## src/rtl/serial_full_subtractor_if.sv

```systemverilog
// Bundles the operand/command and result/status signals of the bit-serial
// subtractor so the datapath and its driver share one connection.
//   start, a_in, b_in, borrow_in : command and operands (master -> slave)
//   busy, done                   : RUN indicator, one-cycle completion pulse
//   diff, borrow_out, overflow   : parallel result, held until next completion
//   diff_bit, diff_bit_valid     : serial result stream, LSB first
interface serial_full_subtractor_if #(
    parameter int WIDTH = 8
);
    logic             start;
    logic [WIDTH-1:0] a_in;
    logic [WIDTH-1:0] b_in;
    logic             borrow_in;
    logic             busy;
    logic             done;
    logic [WIDTH-1:0] diff;
    logic             borrow_out;
    logic             overflow;
    logic             diff_bit;
    logic             diff_bit_valid;

    modport master (
        output start, a_in, b_in, borrow_in,
        input  busy, done, diff, borrow_out, overflow, diff_bit, diff_bit_valid
    );

    modport slave (
        input  start, a_in, b_in, borrow_in,
        output busy, done, diff, borrow_out, overflow, diff_bit, diff_bit_valid
    );
endinterface

```

## src/rtl/serial_full_subtractor.sv

```systemverilog
// Bit-serial subtractor: diff = a - b - borrow_in, one bit per cycle, LSB first.
// A single full-subtractor cell works on the operand LSBs while a registered
// borrow carries between bits.
//   clk   : rising-edge clock
//   rst_n : asynchronous active-low reset
//   bus   : serial_full_subtractor_if slave (command, operands, results)
//
// state | meaning
// IDLE  | waiting for start; result outputs hold last completed value
// RUN   | WIDTH cycles, one result bit per cycle
// DONE  | one cycle, done pulse with the parallel result
module serial_full_subtractor #(
    parameter  int WIDTH = 8,
    localparam int CNT_W = $clog2(WIDTH + 1)
) (
    input  logic                     clk,
    input  logic                     rst_n,
    serial_full_subtractor_if.slave  bus
);

    typedef enum logic [1:0] {
        IDLE = 2'd0,
        RUN  = 2'd1,
        DONE = 2'd2
    } state_t;

    state_t           r_state;
    state_t           w_state_nxt;

    logic [WIDTH-1:0] r_a_sr;
    logic [WIDTH-1:0] r_b_sr;
    logic             r_br;
    logic [CNT_W-1:0] r_cnt;
    logic [WIDTH-1:0] r_res;
    logic [WIDTH-1:0] r_diff;
    logic             r_borrow_out;
    logic             r_overflow;

    logic             w_d;
    logic             w_bnext;
    logic             w_last;

    // Full-subtractor cell on the current LSBs.
    assign w_d     = r_a_sr[0] ^ r_b_sr[0] ^ r_br;
    assign w_bnext = (~r_a_sr[0] & r_b_sr[0]) | (~(r_a_sr[0] ^ r_b_sr[0]) & r_br);
    assign w_last  = (r_cnt == CNT_W'(WIDTH - 1));

    always_ff @(posedge clk or negedge rst_n) begin
        if (!rst_n) begin
            r_state <= IDLE;
        end else begin
            r_state <= w_state_nxt;
        end
    end

    always_comb begin
        w_state_nxt = r_state;
        case (r_state)
            IDLE:    if (bus.start) w_state_nxt = RUN;
            RUN:     if (w_last)    w_state_nxt = DONE;
            DONE:    w_state_nxt = IDLE;
            default: w_state_nxt = IDLE;
        endcase
    end

    always_ff @(posedge clk or negedge rst_n) begin
        if (!rst_n) begin
            r_a_sr       <= '0;
            r_b_sr       <= '0;
            r_br         <= 1'b0;
            r_cnt        <= '0;
            r_res        <= '0;
            r_diff       <= '0;
            r_borrow_out <= 1'b0;
            r_overflow   <= 1'b0;
        end else begin
            case (r_state)
                IDLE: begin
                    if (bus.start) begin
                        r_a_sr <= bus.a_in;
                        r_b_sr <= bus.b_in;
                        r_br   <= bus.borrow_in;
                        r_cnt  <= '0;
                    end
                end
                RUN: begin
                    r_a_sr <= {1'b0, r_a_sr[WIDTH-1:1]};
                    r_b_sr <= {1'b0, r_b_sr[WIDTH-1:1]};
                    r_res  <= {w_d, r_res[WIDTH-1:1]};
                    r_br   <= w_bnext;
                    r_cnt  <= r_cnt + CNT_W'(1);
                    if (w_last) begin
                        // Public result updates only here, so diff stays
                        // stable while the next operation is computing.
                        r_diff       <= {w_d, r_res[WIDTH-1:1]};
                        r_borrow_out <= w_bnext;
                        // r_br is the borrow into the MSB at this point.
                        r_overflow   <= r_br ^ w_bnext;
                    end
                end
                default: ;
            endcase
        end
    end

    // Status outputs decode the registered state, so reset clears them at once.
    assign bus.busy           = (r_state == RUN);
    assign bus.done           = (r_state == DONE);
    assign bus.diff_bit_valid = (r_state == RUN);
    assign bus.diff_bit       = (r_state == RUN) ? w_d : 1'b0;
    assign bus.diff           = r_diff;
    assign bus.borrow_out     = r_borrow_out;
    assign bus.overflow       = r_overflow;

endmodule
```

## src/flat_wrapper.sv

```systemverilog
// flat-port wrapper written by rule: the top's interface ports become plain ports
module serial_full_subtractor_flat 
#(
    parameter  int WIDTH = 8,
    localparam int CNT_W = $clog2(WIDTH + 1)
)
  (clk, rst_n, bus_start, bus_a_in, bus_b_in, bus_borrow_in, bus_busy, bus_done, bus_diff, bus_borrow_out, bus_overflow, bus_diff_bit, bus_diff_bit_valid);
  serial_full_subtractor_if #(.WIDTH(WIDTH)) bus_i ();
  input  logic clk;
  input  logic rst_n;
  input wire logic [$bits(bus_i.start)-1:0] bus_start;
  input wire logic [$bits(bus_i.a_in)-1:0] bus_a_in;
  input wire logic [$bits(bus_i.b_in)-1:0] bus_b_in;
  input wire logic [$bits(bus_i.borrow_in)-1:0] bus_borrow_in;
  output wire logic [$bits(bus_i.busy)-1:0] bus_busy;
  output wire logic [$bits(bus_i.done)-1:0] bus_done;
  output wire logic [$bits(bus_i.diff)-1:0] bus_diff;
  output wire logic [$bits(bus_i.borrow_out)-1:0] bus_borrow_out;
  output wire logic [$bits(bus_i.overflow)-1:0] bus_overflow;
  output wire logic [$bits(bus_i.diff_bit)-1:0] bus_diff_bit;
  output wire logic [$bits(bus_i.diff_bit_valid)-1:0] bus_diff_bit_valid;
  assign bus_i.start = bus_start;
  assign bus_i.a_in = bus_a_in;
  assign bus_i.b_in = bus_b_in;
  assign bus_i.borrow_in = bus_borrow_in;
  assign bus_busy = bus_i.busy;
  assign bus_done = bus_i.done;
  assign bus_diff = bus_i.diff;
  assign bus_borrow_out = bus_i.borrow_out;
  assign bus_overflow = bus_i.overflow;
  assign bus_diff_bit = bus_i.diff_bit;
  assign bus_diff_bit_valid = bus_i.diff_bit_valid;
  serial_full_subtractor #(.WIDTH(WIDTH)) u_core (.clk(clk), .rst_n(rst_n), .bus(bus_i));
endmodule
```

## config.mk

```make
export PLATFORM = asap7
export DESIGN_NAME = serial_full_subtractor_flat
export DESIGN_NICKNAME = d
export VERILOG_FILES = /design/src/rtl/serial_full_subtractor_if.sv /design/src/rtl/serial_full_subtractor.sv /design/src/flat_wrapper.sv
export SDC_FILE = /design/constraint.sdc
export NUM_CORES = 1
export LEC_CHECK = 0
export BUFFER_PORTS_ARGS = -buffer_cell BUFx2_ASAP7_75t_R
export CAP_MARGIN = 20
export CELL_PAD_IN_SITES_DETAIL_PLACEMENT = 0
export CELL_PAD_IN_SITES_GLOBAL_PLACEMENT = 2
export CORE_MARGIN = 1.2
export CORE_UTILIZATION = 38
export CORNER = BC
export CTS_CLUSTER_SIZE = 10
export DETAILED_ROUTE_END_ITERATION = 6
export GPL_ROUTABILITY_DRIVEN = 0
export GPL_TIMING_DRIVEN = 0
export PLACE_DENSITY = 0.86
export SLEW_MARGIN = 15
export SYNTH_ARGS = -nofsm -noshare
export SYNTH_HDL_FRONTEND = slang
export SYNTH_SLANG_ARGS = --single-unit
```

## constraint.sdc

```tcl
# times in ps, capacitances in fF
create_clock -name clk -period 185 [get_ports clk]
set_input_delay 37 -clock clk [delete_from_list [all_inputs] [get_ports clk]]
set_output_delay 37 -clock clk [all_outputs]
set_load 3 [all_outputs]
```

==> results, run 1 <==
- After the last flow step, the layout net total stands at 310.
- The checks that failed: setup timing.
- Across the VDD grid, the largest voltage drop is 10.6 mV.
- The worst min-delay path category is in2reg.
- The element type at the critical path start is a register.
- The layer flagged by global routing as most heavily used is M2.
- The total DRC errors in the routed layout is 0.
- The count of standard-cell rows is 31.
- The critical path required time is 148 ps.
- After the first detailed-routing iteration, the DRC count stood at 34.
- The post-route antenna net violation count is 0.
- The number of setup violations in the final report is 3.
- For this design the static power due to leakage is 18.9 nW.
- Hold repair after CTS inserted 0 buffers.
- The region available for standard cell placement spans approximately 72 µm².
- The top cell types in the final layout, fill and taps aside, are DFFASRHQNx1 (40), TIEHIx1 (40), BUFx2 (36).
- Clock latency on the worst-skew pair, taken at its later pin, is 39 ps.
- The clock transition time at the flip-flop clock pins of the worst setup and hold paths is 27 ps.
- In this run the worst path has a maximum fanout of 3.
- The final count of pins violating max slew is 0.
- Counting the buffers created by CTS gives 5.
- The count of buffers added on input and output ports is 33.
- The via count of the first global-routing pass is 1888.
- The number of inserted diodes is 0.
- The buffer depth of the longest clock path is 2.
- The starting utilization of the core area is 0.397.
- For this run, the number of Yosys warnings is 1.
- The type of destination of the critical path is a primary output.
- Setup slack on the critical path of the routed design comes to -39.3 ps.
- The sequential element share of the synthesized area is 0.528.
- For this run, the total global-route usage over all layers was measured as 0.0565.
- The power per unit of standard cell area is ~56000 nW/µm².
- The fill cell instance count of the final layout is 413.
- The total die area is 123 µm².
- The run finished, with violations left.
- The synthesized netlist occupies a cell area of 28.7 µm².
- Setup repair after global routing could not meet its margin everywhere.
- Clock skew on the completed layout was measured at 2.83 ps.
- After detailed routing, the total wire length is 538 µm.
- The fraction of final layout cells sized beyond drive strength 1 is 0.366.
- For this run, global-route usage on M4 was measured as 0.0235.
- The sequential cell area in the final layout is 15.2 µm².
- Dividing the detail-routed via count by the number of cells gives 5.80.
- The global routing usage on M2 is 0.128.
- The first global-routing pass estimated 903 µm of wire.
- The post-layout utilization of the core is 0.524.
- The mean area per synthesized cell is between 0.1 and 0.15 µm².
- The pre-antenna-repair detailed-routing pass consisted of 2 iterations.
- The transition time at the pin with the least slew margin is 134 ps.
- The total half-perimeter wirelength after legalization and detailed placement is 360 µm.
- In the final layout, the multi-input gates occupy between 10 and 15 µm².
- The maximum number of pins on one net before global-route repair is 41.
- For the finished layout, the period the worst path requires is 224 ps.
- Data on the critical path arrives at its endpoint at 187 ps.
- The post-synthesis to final-layout area growth is 31.9%.
- The width of the die is roughly 11 µm.
- Synthesis produced a netlist whose cell count is 195.
- The category of the most critical setup path is reg2out.
- Measured against its own limit, the worst slew margin works out to 0.580.
- For this run, global-route usage on M3 was measured as 0.107.
- The number of synthesized register bits is 40.
- Once placement completed, the tool counted placed cells totaling 329.
- Summing over every cut layer, the via total after detailed routing is approximately 2000.
- The top achievable clock speed is about 4500 MHz.
- The root buffer cell chosen for the clock tree is BUFx2.
- The count of cells in the finished layout, fillers not included, comes to 352.
- The netlist uses 21 different library cells.
- The count of boundary I/O pins is 34.
- The final period utilization is 1.21.
- The final count of hold timing violations was 0.
- The clock tree from TritonCTS is done.
- Dividing the detail-routed wire length by the instance count gives 1.53 µm.
- In this run the vertical extent of the chip is 11.1 µm.
- Max-cap violations in this run came to 0.
- The overall overflow remaining after global route is 0.
- The clock tree synthesis step divided the H-tree into 2 levels.
- The number of clock sinks is 40.
state kept, by name (all words and copies together) (netlist names):
| register | flops |
|---|---|
| u_core.r_state | 2 |
| u_core.bus.borrow_out | 1 |
| u_core.bus.overflow | 1 |
| u_core.r_cnt | 4 |
| u_core.bus.diff | 8 |
| u_core.r_b_sr | 8 |
| u_core.r_a_sr | 8 |
| u_core.r_br | 1 |
| u_core.r_res | 7 |
area by class of cell:
cell class,instances,area share
multi-input combinational,103,0.286
sequential,40,0.400
clock buffer,8,0.0266
tie,40,0.0462
tap,62,0.0477
timing repair buffer,51,0.113
inverter,38,0.0458
buffer,10,0.0339
power by group:
group,switching (W),internal [W],leakage (nW)
clock,0.000109,0.000134,0.826
sequential,0.000116,0.000557,4.67
combinational,0.000551,0.000640,13.4
synthesized netlist by cell type (all sizes together):
cell / count / area, µm²
OR2: 1 / 0.0875
INV: 38 / 1.66
XOR2: 1 / 0.160
AND3: 8 / 0.700
AO22: 3 / 0.394
AOI21: 27 / 3.15
OR4: 2 / 0.204
TIEHI: 1 / 0.0437
FA: 1 / 0.204
OA21: 6 / 0.612
OAI21: 2 / 0.233
BUF: 13 / 1.11
NOR2: 1 / 0.0875
OR3: 17 / 1.49
AND2: 10 / 0.875
DFFASRHQN: 40 / 15.2
OA211: 15 / 1.75
AO21: 6 / 0.525
NAND2: 3 / 0.262
per-stage QoR:
stage	power, W	hold slack [ps]	TNS [ps]	setup slack [ps]	instance area, µm²
detailed placement	0.00172	39.3	-7.76	-4.86	34.6
global route	0.00219	4.37	-68.2	-48.2	37.9
floorplan	0.00156	20.1	0	10.5	30.4
CTS	0.00211	6.33	-65.3	-39.6	37.7
global placement	0.00171	39.0	-6.92	-4.18	34.6
finish	0.00211	6.80	-44.4	-39.3	37.9
critical path, stage by stage, from the launching register on:
cell	delay (ps)
DFFASRHQNx1	50
INVx2	11
FAx1	45
AND3x1	24
BUFx3	16
path summary, 6_finish.rpt:
kind | depth (start not counted) | end | slack, ps | start
setup / recovery | 4 | bus_diff_bit | -39 | u_core.r_b_sr[0]$_DFFE_PN0P_
hold / removal | 2 | u_core.r_b_sr[7]$_DFFE_PN0P_ | 7 | bus_b_in[7]
setup reg to reg | 6 | u_core.bus.overflow$_DFFE_PN0P_ | 6 | u_core.r_state[0]$_DFFE_PN0P_
hold reg to reg | 1 | u_core.r_b_sr[5]$_DFFE_PN0P_ | 40 | u_core.r_b_sr[5]$_DFFE_PN0P_
max in group asynchronous | 1 | u_core.r_cnt[2]$_DFFE_PN0P_ | 139 | rst_n
min in group asynchronous | 1 | u_core.bus.diff[1]$_DFFE_PN0P_ | 16 | rst_n
logic make-up (layout without fill, tap and decap cells):
| family | after synthesis | in the layout | synth area share |
|---|---|---|---|
| buf+inv | 51 | 107 | 0.0965 |
| simple gates | 42 | 42 | 0.129 |
| other cells | 1 | 40 | 0.00152 |
| compound gates | 59 | 59 | 0.232 |
| flops | 40 | 40 | 0.528 |
| xor+xnor | 1 | 1 | 0.00559 |
| fa+ha+maj | 1 | 1 | 0.00711 |
per-layer routing:
layer / vias up / wire [µm] / share of wire
M1: 784 / - / -
M7: - / 0 / 0
M6: 0 / 0 / 0
M3: 103 / 260 / 0.48
M4: 18 / 46 / 0.086
M2: 1138 / 214 / 0.40
M5: 0 / 17 / 0.032
what timing repair did:
action,in CTS,in global routing
endpoints found under the setup margin,18,24
pin swaps,3,3
gates resized for setup,27,5
setup buffers,14,4
hold endpoints to repair,0,0
Power figures use the tool's default switching activity.
==> inputs of run 2 (changes only) <==
--- a/config.mk
+++ b/config.mk
@@ -16,7 +16,7 @@
 export DETAILED_ROUTE_END_ITERATION = 6
 export GPL_ROUTABILITY_DRIVEN = 0
 export GPL_TIMING_DRIVEN = 0
-export PLACE_DENSITY = 0.86
+export PLACE_DENSITY = 0.9
 export SLEW_MARGIN = 15
 export SYNTH_ARGS = -nofsm -noshare
 export SYNTH_HDL_FRONTEND = slang
==> run 2 against run 1 <==
  * Via count rose by 1.3%
  * Count of clock-buffer cells in the layout shrank 2
  * Highest routed layer unchanged
  * The flow still finishes with violations (setup timing)
  * Clock skew is 0.98 ps higher
  * Fmax decreased by 0.42%
  * Clock power fell by 20%
  * Critical endpoint unchanged
  * Die area stayed put
  * Register-to-register slack worse by 3 ps
  * Global-route usage is essentially flat
==> results, run 2 (synthesis results as in run 1) <==
- The final count of hold timing violations is 0 (unchanged).
- The fill cell instance count of the final layout is 412 (-0.24%).
- Setup repair after global routing could not meet its margin everywhere.
- The number of buffers inserted by port buffering is 33 (unchanged).
- The number of cells on the worst reg-to-reg path is 5 (-1).
- The total DRC errors in the routed layout is 0 (unchanged).
- The count of cell instances traversed by the critical path is 4 (unchanged).
- The total number of H-tree levels was 2 (unchanged).
- The post-layout utilization of the core is 0.532 (+0.00806).
- The maximum fanout encountered on the critical timing path is 3 (unchanged).
- STA classifies the critical path startpoint as a register.
- The total die area is 123 µm² (unchanged).
- On the critical path, the stage with the largest delay is an instance of DFFASRHQNx1.
- The delay of the slowest cell on the worst path came to 51 ps (about the same).
- The post-synthesis to final-layout area growth is 33.9%.
- The cell area reported after detailed placement is 34.6 µm² (unchanged).
- The number of violations of the max-capacitance limit is 0 (unchanged).
- The cell type group with the largest total delay on the critical path is flip-flops.
- The total wire length after detailed routing was 551 µm (+2.4%).
- The post-route setup TNS is -49.1 ps (-4.63 ps).
- The buffer depth of the longest clock path is 2 (unchanged).
- The critical path is of the reg2out type.
- The total half-perimeter wirelength after legalization and detailed placement came to 358 µm (-0.61%).
- The checks that failed: setup timing.
- The final net count is 316 (+1.9%).
- The count of standard-cell rows came to 31 (unchanged).
- The final routed wire length divided by cell count was 1.54 µm (+0.70%).
- The violation count after the first detailed-route iteration is 35 (+2.9%).
- The all-layer global routing usage was 0.0563 (-0.000237).
- The number of setup violations in the final report was 3 (unchanged).
- The maximum number of pins on one net before global-route repair is 41 (unchanged).
- The number of inserted diodes is 0 (unchanged).
- The overall overflow remaining after global route is 0 (unchanged).
- The leakage power figure was 19.8 nW (+4.9%).
- The run finished, with violations left.
- The starting utilization of the core area is 0.397 (unchanged).
- The worst voltage drop across the vdd grid came to 12.0 mV (+12%).
- The cell area after layout is 38.4 µm² (+1.5%).
- The count of boundary I/O pins came to 34 (unchanged).
- The data arrival time of the critical path came to 188 ps (about the same).
- The via count of the first global-routing pass is 1972 (+4.4%).
- The critical path required time is 148 ps (about the same).
- The width of the die is 11.1 µm (unchanged).
- TritonCTS built the clock tree.
- The number of clock sinks is 40 (unchanged).
- The worst hold path depth is 2 (unchanged).
- The final count of pins violating max slew is 0 (unchanged).
- The final period utilization came to 1.22 (+0.00508).
- The post-route antenna net violation count came to 0 (unchanged).
- The worst path setup slack after routing is -40.2 ps (-0.940 ps).
- The number of hold buffers added after cts is 0 (unchanged).
- The CTS buffer count came to 5 (unchanged).
- The core area is 72.3 µm² (unchanged).
- The shortest clock period the worst path allows after layout came to 225 ps (+0.940 ps).
- The clock latency reported for the late side of the worst-skew pair was 40 ps (about the same).
- The worst hold margin is 5.69 ps (-1.11 ps).
- The worst min-delay path category is in2reg.
- The power per unit of standard cell area is 54800 nW/µm² (-1.5%).
- The via-per-instance ratio was 5.78 (-0.42%).
- The area occupied by multi-input gates is 11.0 µm² (+1.1%).
- In the layout the commonest cells are DFFASRHQNx1 (40), TIEHIx1 (40), BUFx2 (36).
- The top achievable clock speed came to 4440 MHz (-0.42%).
- The transition time at the pin with the least slew margin is 152 ps (+17.9 ps).
- The wire length of the first global-routing pass is 900 µm (-0.33%).
- The clock transition time at the flip-flop clock pins of the worst setup and hold paths came to 28 ps (about the same).
- The fraction of final layout cells sized beyond drive strength 1 is 0.382 (+0.0162).
- The remaining max-slew budget at the tightest pin is 0.524 (-0.0560).
- The number of vias in the routed layout is 2069 (+1.3%).
- The worst path buffer plus inverter count is 2 (unchanged).
- The signal on the critical path passes through INVx2, FAx1, AND3x1, BUFx3.
- The type of destination of the critical path is a primary output.
- The vertical extent of the die was 11.1 µm (unchanged).
- The sequential cell area in the final layout is 15.2 µm² (unchanged).
- The CTS root buffer is BUFx2.
- The worst clock skew is 3.81 ps (+0.984 ps).
- The first-pass detailed-route iteration total is 4 (+2).
==> run 2: cell count changes in the layout (fill, tap and decap cells not counted), sizes merged <==
| cell | previous run | this run |
|---|---|---|
| BUF | 69 | 73 |
| INV | 38 | 40 |
==> run 2: area by class of cell <==
type / instances / share of cell area
Tap cell: 62 / 0.0470
Clock buffer: 6 / 0.0155
Tie cell: 40 / 0.0455
Sequential cell: 40 / 0.394
Timing Repair Buffer: 57 / 0.128
Inverter: 38 / 0.0455
Multi-Input combinational cell: 103 / 0.285
Clock inverter: 2 / 0.00417
Buffer: 10 / 0.0349
==> run 2: path summary, 6_finish.rpt <==
path / startpoint / endpoint / slack (ps)
min: bus_b_in[7] / u_core.r_b_sr[7]$_DFFE_PN0P_ / 6
max in group asynchronous: rst_n / u_core.r_a_sr[2]$_DFFE_PN0P_ / 133
max reg2reg: u_core.r_cnt[1]$_DFFE_PN0P_ / u_core.bus.diff[6]$_DFFE_PN0P_ / 3
max: u_core.r_b_sr[0]$_DFFE_PN0P_ / bus_diff_bit / -40
min reg2reg: u_core.r_a_sr[4]$_DFFE_PN0P_ / u_core.r_a_sr[4]$_DFFE_PN0P_ / 39
min in group asynchronous: rst_n / u_core.r_a_sr[3]$_DFFE_PN0P_ / 11
==> run 2: worst register-to-register path: cells and delay by family, from the launching register on <==
kind / cells / stage delay, ps
AO/OA/AOI/OAI: 1 / 16
AND/OR/NAND/NOR: 3 / 78
buffers and inverters: 1 / 23
flip-flops: 1 / 52
==> run 2: through the flow <==
stage | worst slack [ps] | instances | total power, W
2_1_floorplan | 10.5 | 234 | 0.00156
3_3_place_gp | -5.85 | 329 | 0.00172
3_5_place_dp | -5.40 | 329 | 0.00172
4_1_cts | -39.9 | 350 | 0.00206
5_1_grt | -47.6 | 358 | 0.00219
6_report | -40.2 | 358 | 0.00211
==> run 2: where the power goes <==
group | total, W | leakage, nW | internal [W] | switching [W]
Sequential | 0.000675 | 4.67 | 0.000557 | 0.000118
Clock | 0.000195 | 0.560 | 0.0000800 | 0.000115
Combinational | 0.00124 | 14.6 | 0.000677 | 0.000562
==> run 2: metal layers <==
metal,part of all wire,vias to the layer above,wire (µm),global-route usage
M4,0.085,17,47,0.0258
M3,0.48,98,266,0.108
M1,-,796,-,-
M2,0.40,1158,222,0.126
M7,0,-,0,0
M5,0.025,0,14,0.0159
M6,0,0,0,0
==> run 2: repair_timing <==
action,CTS,global route
cloned,0,1
setup buffers,14,9
pin swaps,3,5
resized for setup,28,13
setup endpoints to repair,16,23
==> inputs of run 3 (changes only) <==
--- a/config.mk
+++ b/config.mk
@@ -17,6 +17,7 @@
 export GPL_ROUTABILITY_DRIVEN = 0
 export GPL_TIMING_DRIVEN = 0
 export PLACE_DENSITY = 0.9
+export SETUP_SLACK_MARGIN = 50.0
 export SLEW_MARGIN = 15
 export SYNTH_ARGS = -nofsm -noshare
 export SYNTH_HDL_FRONTEND = slang
==> constraint.sdc (replaced) <==
# times in ps, capacitances in fF
create_clock -name clk -period 250 [get_ports clk]
set_input_delay 50 -clock clk [delete_from_list [all_inputs] [get_ports clk]]
set_output_delay 50 -clock clk [all_outputs]
set_load 3 [all_outputs]
==> run 3 against run 2 <==
  * The flow now finishes without violations
  * Clock power down 26%
  * Utilization shrank 1.4 points
  * Final area down 2.7%
  * Sequential share of layout area is 1.1 points higher
  * Die area did not move
  * Clock skew increased by 0.11 ps
  * Global-route usage barely moved
  * Sequential power decreased by 25%
  * Worst setup slack gained 53 ps
  * Final cell count down 2.2%
  * Critical endpoint unchanged
  * Largest cell class unchanged
==> results, run 3 (synthesis results as in run 1) <==
- The run finished with clean final reports.
- The width of the die is 11.1 µm (unchanged).
- The clock network fraction of design power is 0.095 (+0.003).
- The power per unit of standard cell area came to 40700 nW/µm² (-26%).
- The detailed-routing wirelength on M2 is 220 µm (-0.90%).
- The total die area came to 123 µm² (unchanged).
- The shortest clock period the worst path allows after layout is 237 ps.
- The area occupied by multi-input gates is 10.8 µm² (-1.1%).
- The logic gate share of total power is 0.575 (-0.013).
- The transition time at the pin with the least slew margin is 144 ps (-8.18 ps).
- The tree is rooted in a BUFx2.
- The number of clock sinks is 40 (unchanged).
- The top cell types in the final layout, fill and taps aside, are DFFASRHQNx1 (40), TIEHIx1 (40), BUFx2 (38).
- The remaining max-slew budget at the tightest pin is 0.550 (+0.0256).
- The final routed wire length divided by cell count is 1.53 µm (-0.31%).
- The number of inserted diodes is 0 (unchanged).
- The via count of the first global-routing pass is 1954 (-0.91%).
- By startpoint and endpoint, the worst setup path is classified as reg2out.
- The number of vias in the routed layout was 2011 (-2.8%).
- The via-per-instance ratio is 5.75 (-0.58%).
- The number of setup violations in the final report is 0 (-3).
- The fraction of power spent switching nets came to 0.379 (+0.00229).
- The top achievable clock speed is 4220 MHz.
- The total number of H-tree levels is 2 (unchanged).
- The all-layer global routing usage is 0.0564 (+0.000179).
- The final net count was 308 (-2.5%).
- The final instance count without filler cells is 350 (-2.2%).
- The number of violations of the max-capacitance limit is 0 (unchanged).
- The clock latency reported for the late side of the worst-skew pair is 40 ps (about the same).
- The data arrival time of the critical path came to 187 ps (about the same).
- The maximum fanout encountered on the critical timing path was 3 (unchanged).
- The CTS buffer count came to 5 (unchanged).
- The share of power burned in registers is 0.331 (+0.011).
- The post-route setup TNS is 0 ps (+49.1 ps).
- The starting utilization of the core area came to 0.397 (unchanged).
- The setup slack of the worst register-to-register path is 60 ps (+57 ps).
- The number of cells in the design after placement is 329 (unchanged).
- The violation count after the first detailed-route iteration is 59 (+69%).
- The total half-perimeter wirelength after legalization and detailed placement is 358 µm (unchanged).
- The vertical extent of the die is 11.1 µm (unchanged).
- The maximum number of pins on one net before global-route repair is 41 (unchanged).
- The final count of pins violating max slew is 0 (unchanged).
- The leakage power figure is 18.5 nW (-6.6%).
- The worst clock skew is 3.93 ps (+0.114 ps).
- In the finished design, the share of the clock period the worst path needs comes to 0.947.
- The overall overflow remaining after global route is 0 (unchanged).
- The worst hold margin is 18.5 ps (+12.8 ps).
- The buffer depth of the longest clock path came to 2 (unchanged).
- STA classifies the critical path startpoint as a register.
- The post-synthesis to final-layout area growth is 30.3%.
- The post-layout utilization of the core is 0.517 (-0.0143).
- The clock tree from TritonCTS is done.
- The total wire length after detailed routing is 537 µm (-2.5%).
- Setup repair after global routing could not meet its margin everywhere.
- The type of destination of the critical path is a primary output.
- The worst hold path belongs to the class in2reg.
- The fraction of final layout cells sized beyond drive strength 1 is 0.361 (-0.0206).
- The number of hold buffers added after cts was 0 (unchanged).
- The first-pass detailed-route iteration total came to 4 (unchanged).
- The total length of routed M3 wires is 253 µm (-4.9%).
- The M4 wire length is 48 µm (+2.1%).
- The count of standard-cell rows was 31 (unchanged).
- The number of buffers inserted by port buffering is 33 (unchanged).
- The critical path required time was 200 ps (+52 ps).
- The final count of hold timing violations was 0 (unchanged).
- The fill cell instance count of the final layout is 399 (-3.2%).
- The count of boundary I/O pins was 34 (unchanged).
- The wire length of the first global-routing pass is 903 µm (+0.33%).
- The net switching component of the power is 0.000576 W (-27%).
- The cell internal power dissipation is 0.000945 W (-28%).
- The core area is 72.3 µm² (unchanged).
- The post-route antenna net violation count was 0 (unchanged).
- The clock transition time at the flip-flop clock pins of the worst setup and hold paths is 28 ps (about the same).
- The worst voltage drop across the vdd grid came to 8.06 mV (-33%).
- The sequential cell area in the final layout was 15.2 µm² (unchanged).
- The total DRC errors in the routed layout came to 0 (unchanged).
## run 3: changes by cell type in the layout (fill, tap and decap cells not counted), moves of 2 or more
cell,delta
INVx3,-2
BUFx2,+2
AND2x4,-2
BUFx3,-7
BUFx6f,-2
AND2x2,+2
## run 3: through the flow
step | area, µm² | power (W) | worst slack (ps)
6_report | 37.4 | 0.00152 | 13.2
5_1_grt | 37.4 | 0.00158 | 4.35
4_1_cts | 37.1 | 0.00152 | 12.1
3_5_place_dp | 34.6 | 0.00127 | 46.6
3_3_place_gp | 34.6 | 0.00127 | 46.2
2_1_floorplan | 30.4 | 0.00115 | 66.7
## run 3: routing by layer
metal / GRT usage / vias to the layer above / share of wire
M1: - / 780 / -
M2: 0.128 / 1108 / 0.41
M3: 0.108 / 107 / 0.47
M4: 0.0258 / 16 / 0.089
M5: 0.0159 / 0 / 0.026
M6: 0 / 0 / 0
M7: 0 / - / 0
## run 3: layout make-up
| type | instances | area share |
|---|---|---|
| inverters | 38 | 0.0456 |
| flip-flops and latches | 40 | 0.405 |
| plain buffers | 13 | 0.0429 |
| tie cells | 40 | 0.0468 |
| well taps | 62 | 0.0483 |
| clock inverters | 2 | 0.00429 |
| clock buffers | 6 | 0.0160 |
| repair buffers | 46 | 0.101 |
| multi-input cells | 103 | 0.290 |
## run 3: worst paths after layout
kind                                                   start                              end  depth (start not counted)
worst max-delay path            u_core.r_b_sr[0]$_DFFE_PN0P_                     bus_diff_bit                          4
worst min-delay path                             bus_a_in[7]     u_core.r_a_sr[7]$_DFFE_PN0P_                          2
worst max register to register   u_core.r_cnt[0]$_DFFE_PN0P_  u_core.bus.overflow$_DFFE_PN0P_                          5
worst min register to register  u_core.r_a_sr[4]$_DFFE_PN0P_     u_core.r_a_sr[4]$_DFFE_PN0P_                          1
max in group asynchronous                              rst_n     u_core.r_a_sr[2]$_DFFE_PN0P_                          1
min in group asynchronous                              rst_n     u_core.r_a_sr[3]$_DFFE_PN0P_                          1
## run 3: repair_timing
item | CTS | global route
setup endpoints to repair | 4 | 14
gates cloned | 0 | 0
resized for setup | 24 | 4
setup buffers | 11 | 2
pin swaps | 2 | 2
## run 3: power by group through the flow
stage	sequential [W]	combinational, W	clock [W]
finish	0.000503	0.000874	0.000144
global route	0.000511	0.000917	0.000155
CTS	0.000502	0.000868	0.000147
detailed placement	0.000514	0.000761	0
global placement	0.000513	0.000756	0
floorplan	0.000504	0.000647	0
## run 3: worst max-delay path: stages, from the launching register on
cell and delay (ps):
DFFASRHQNx1 51, INVx2 11, FAx1 44, AND3x1 24
BUFx3 16
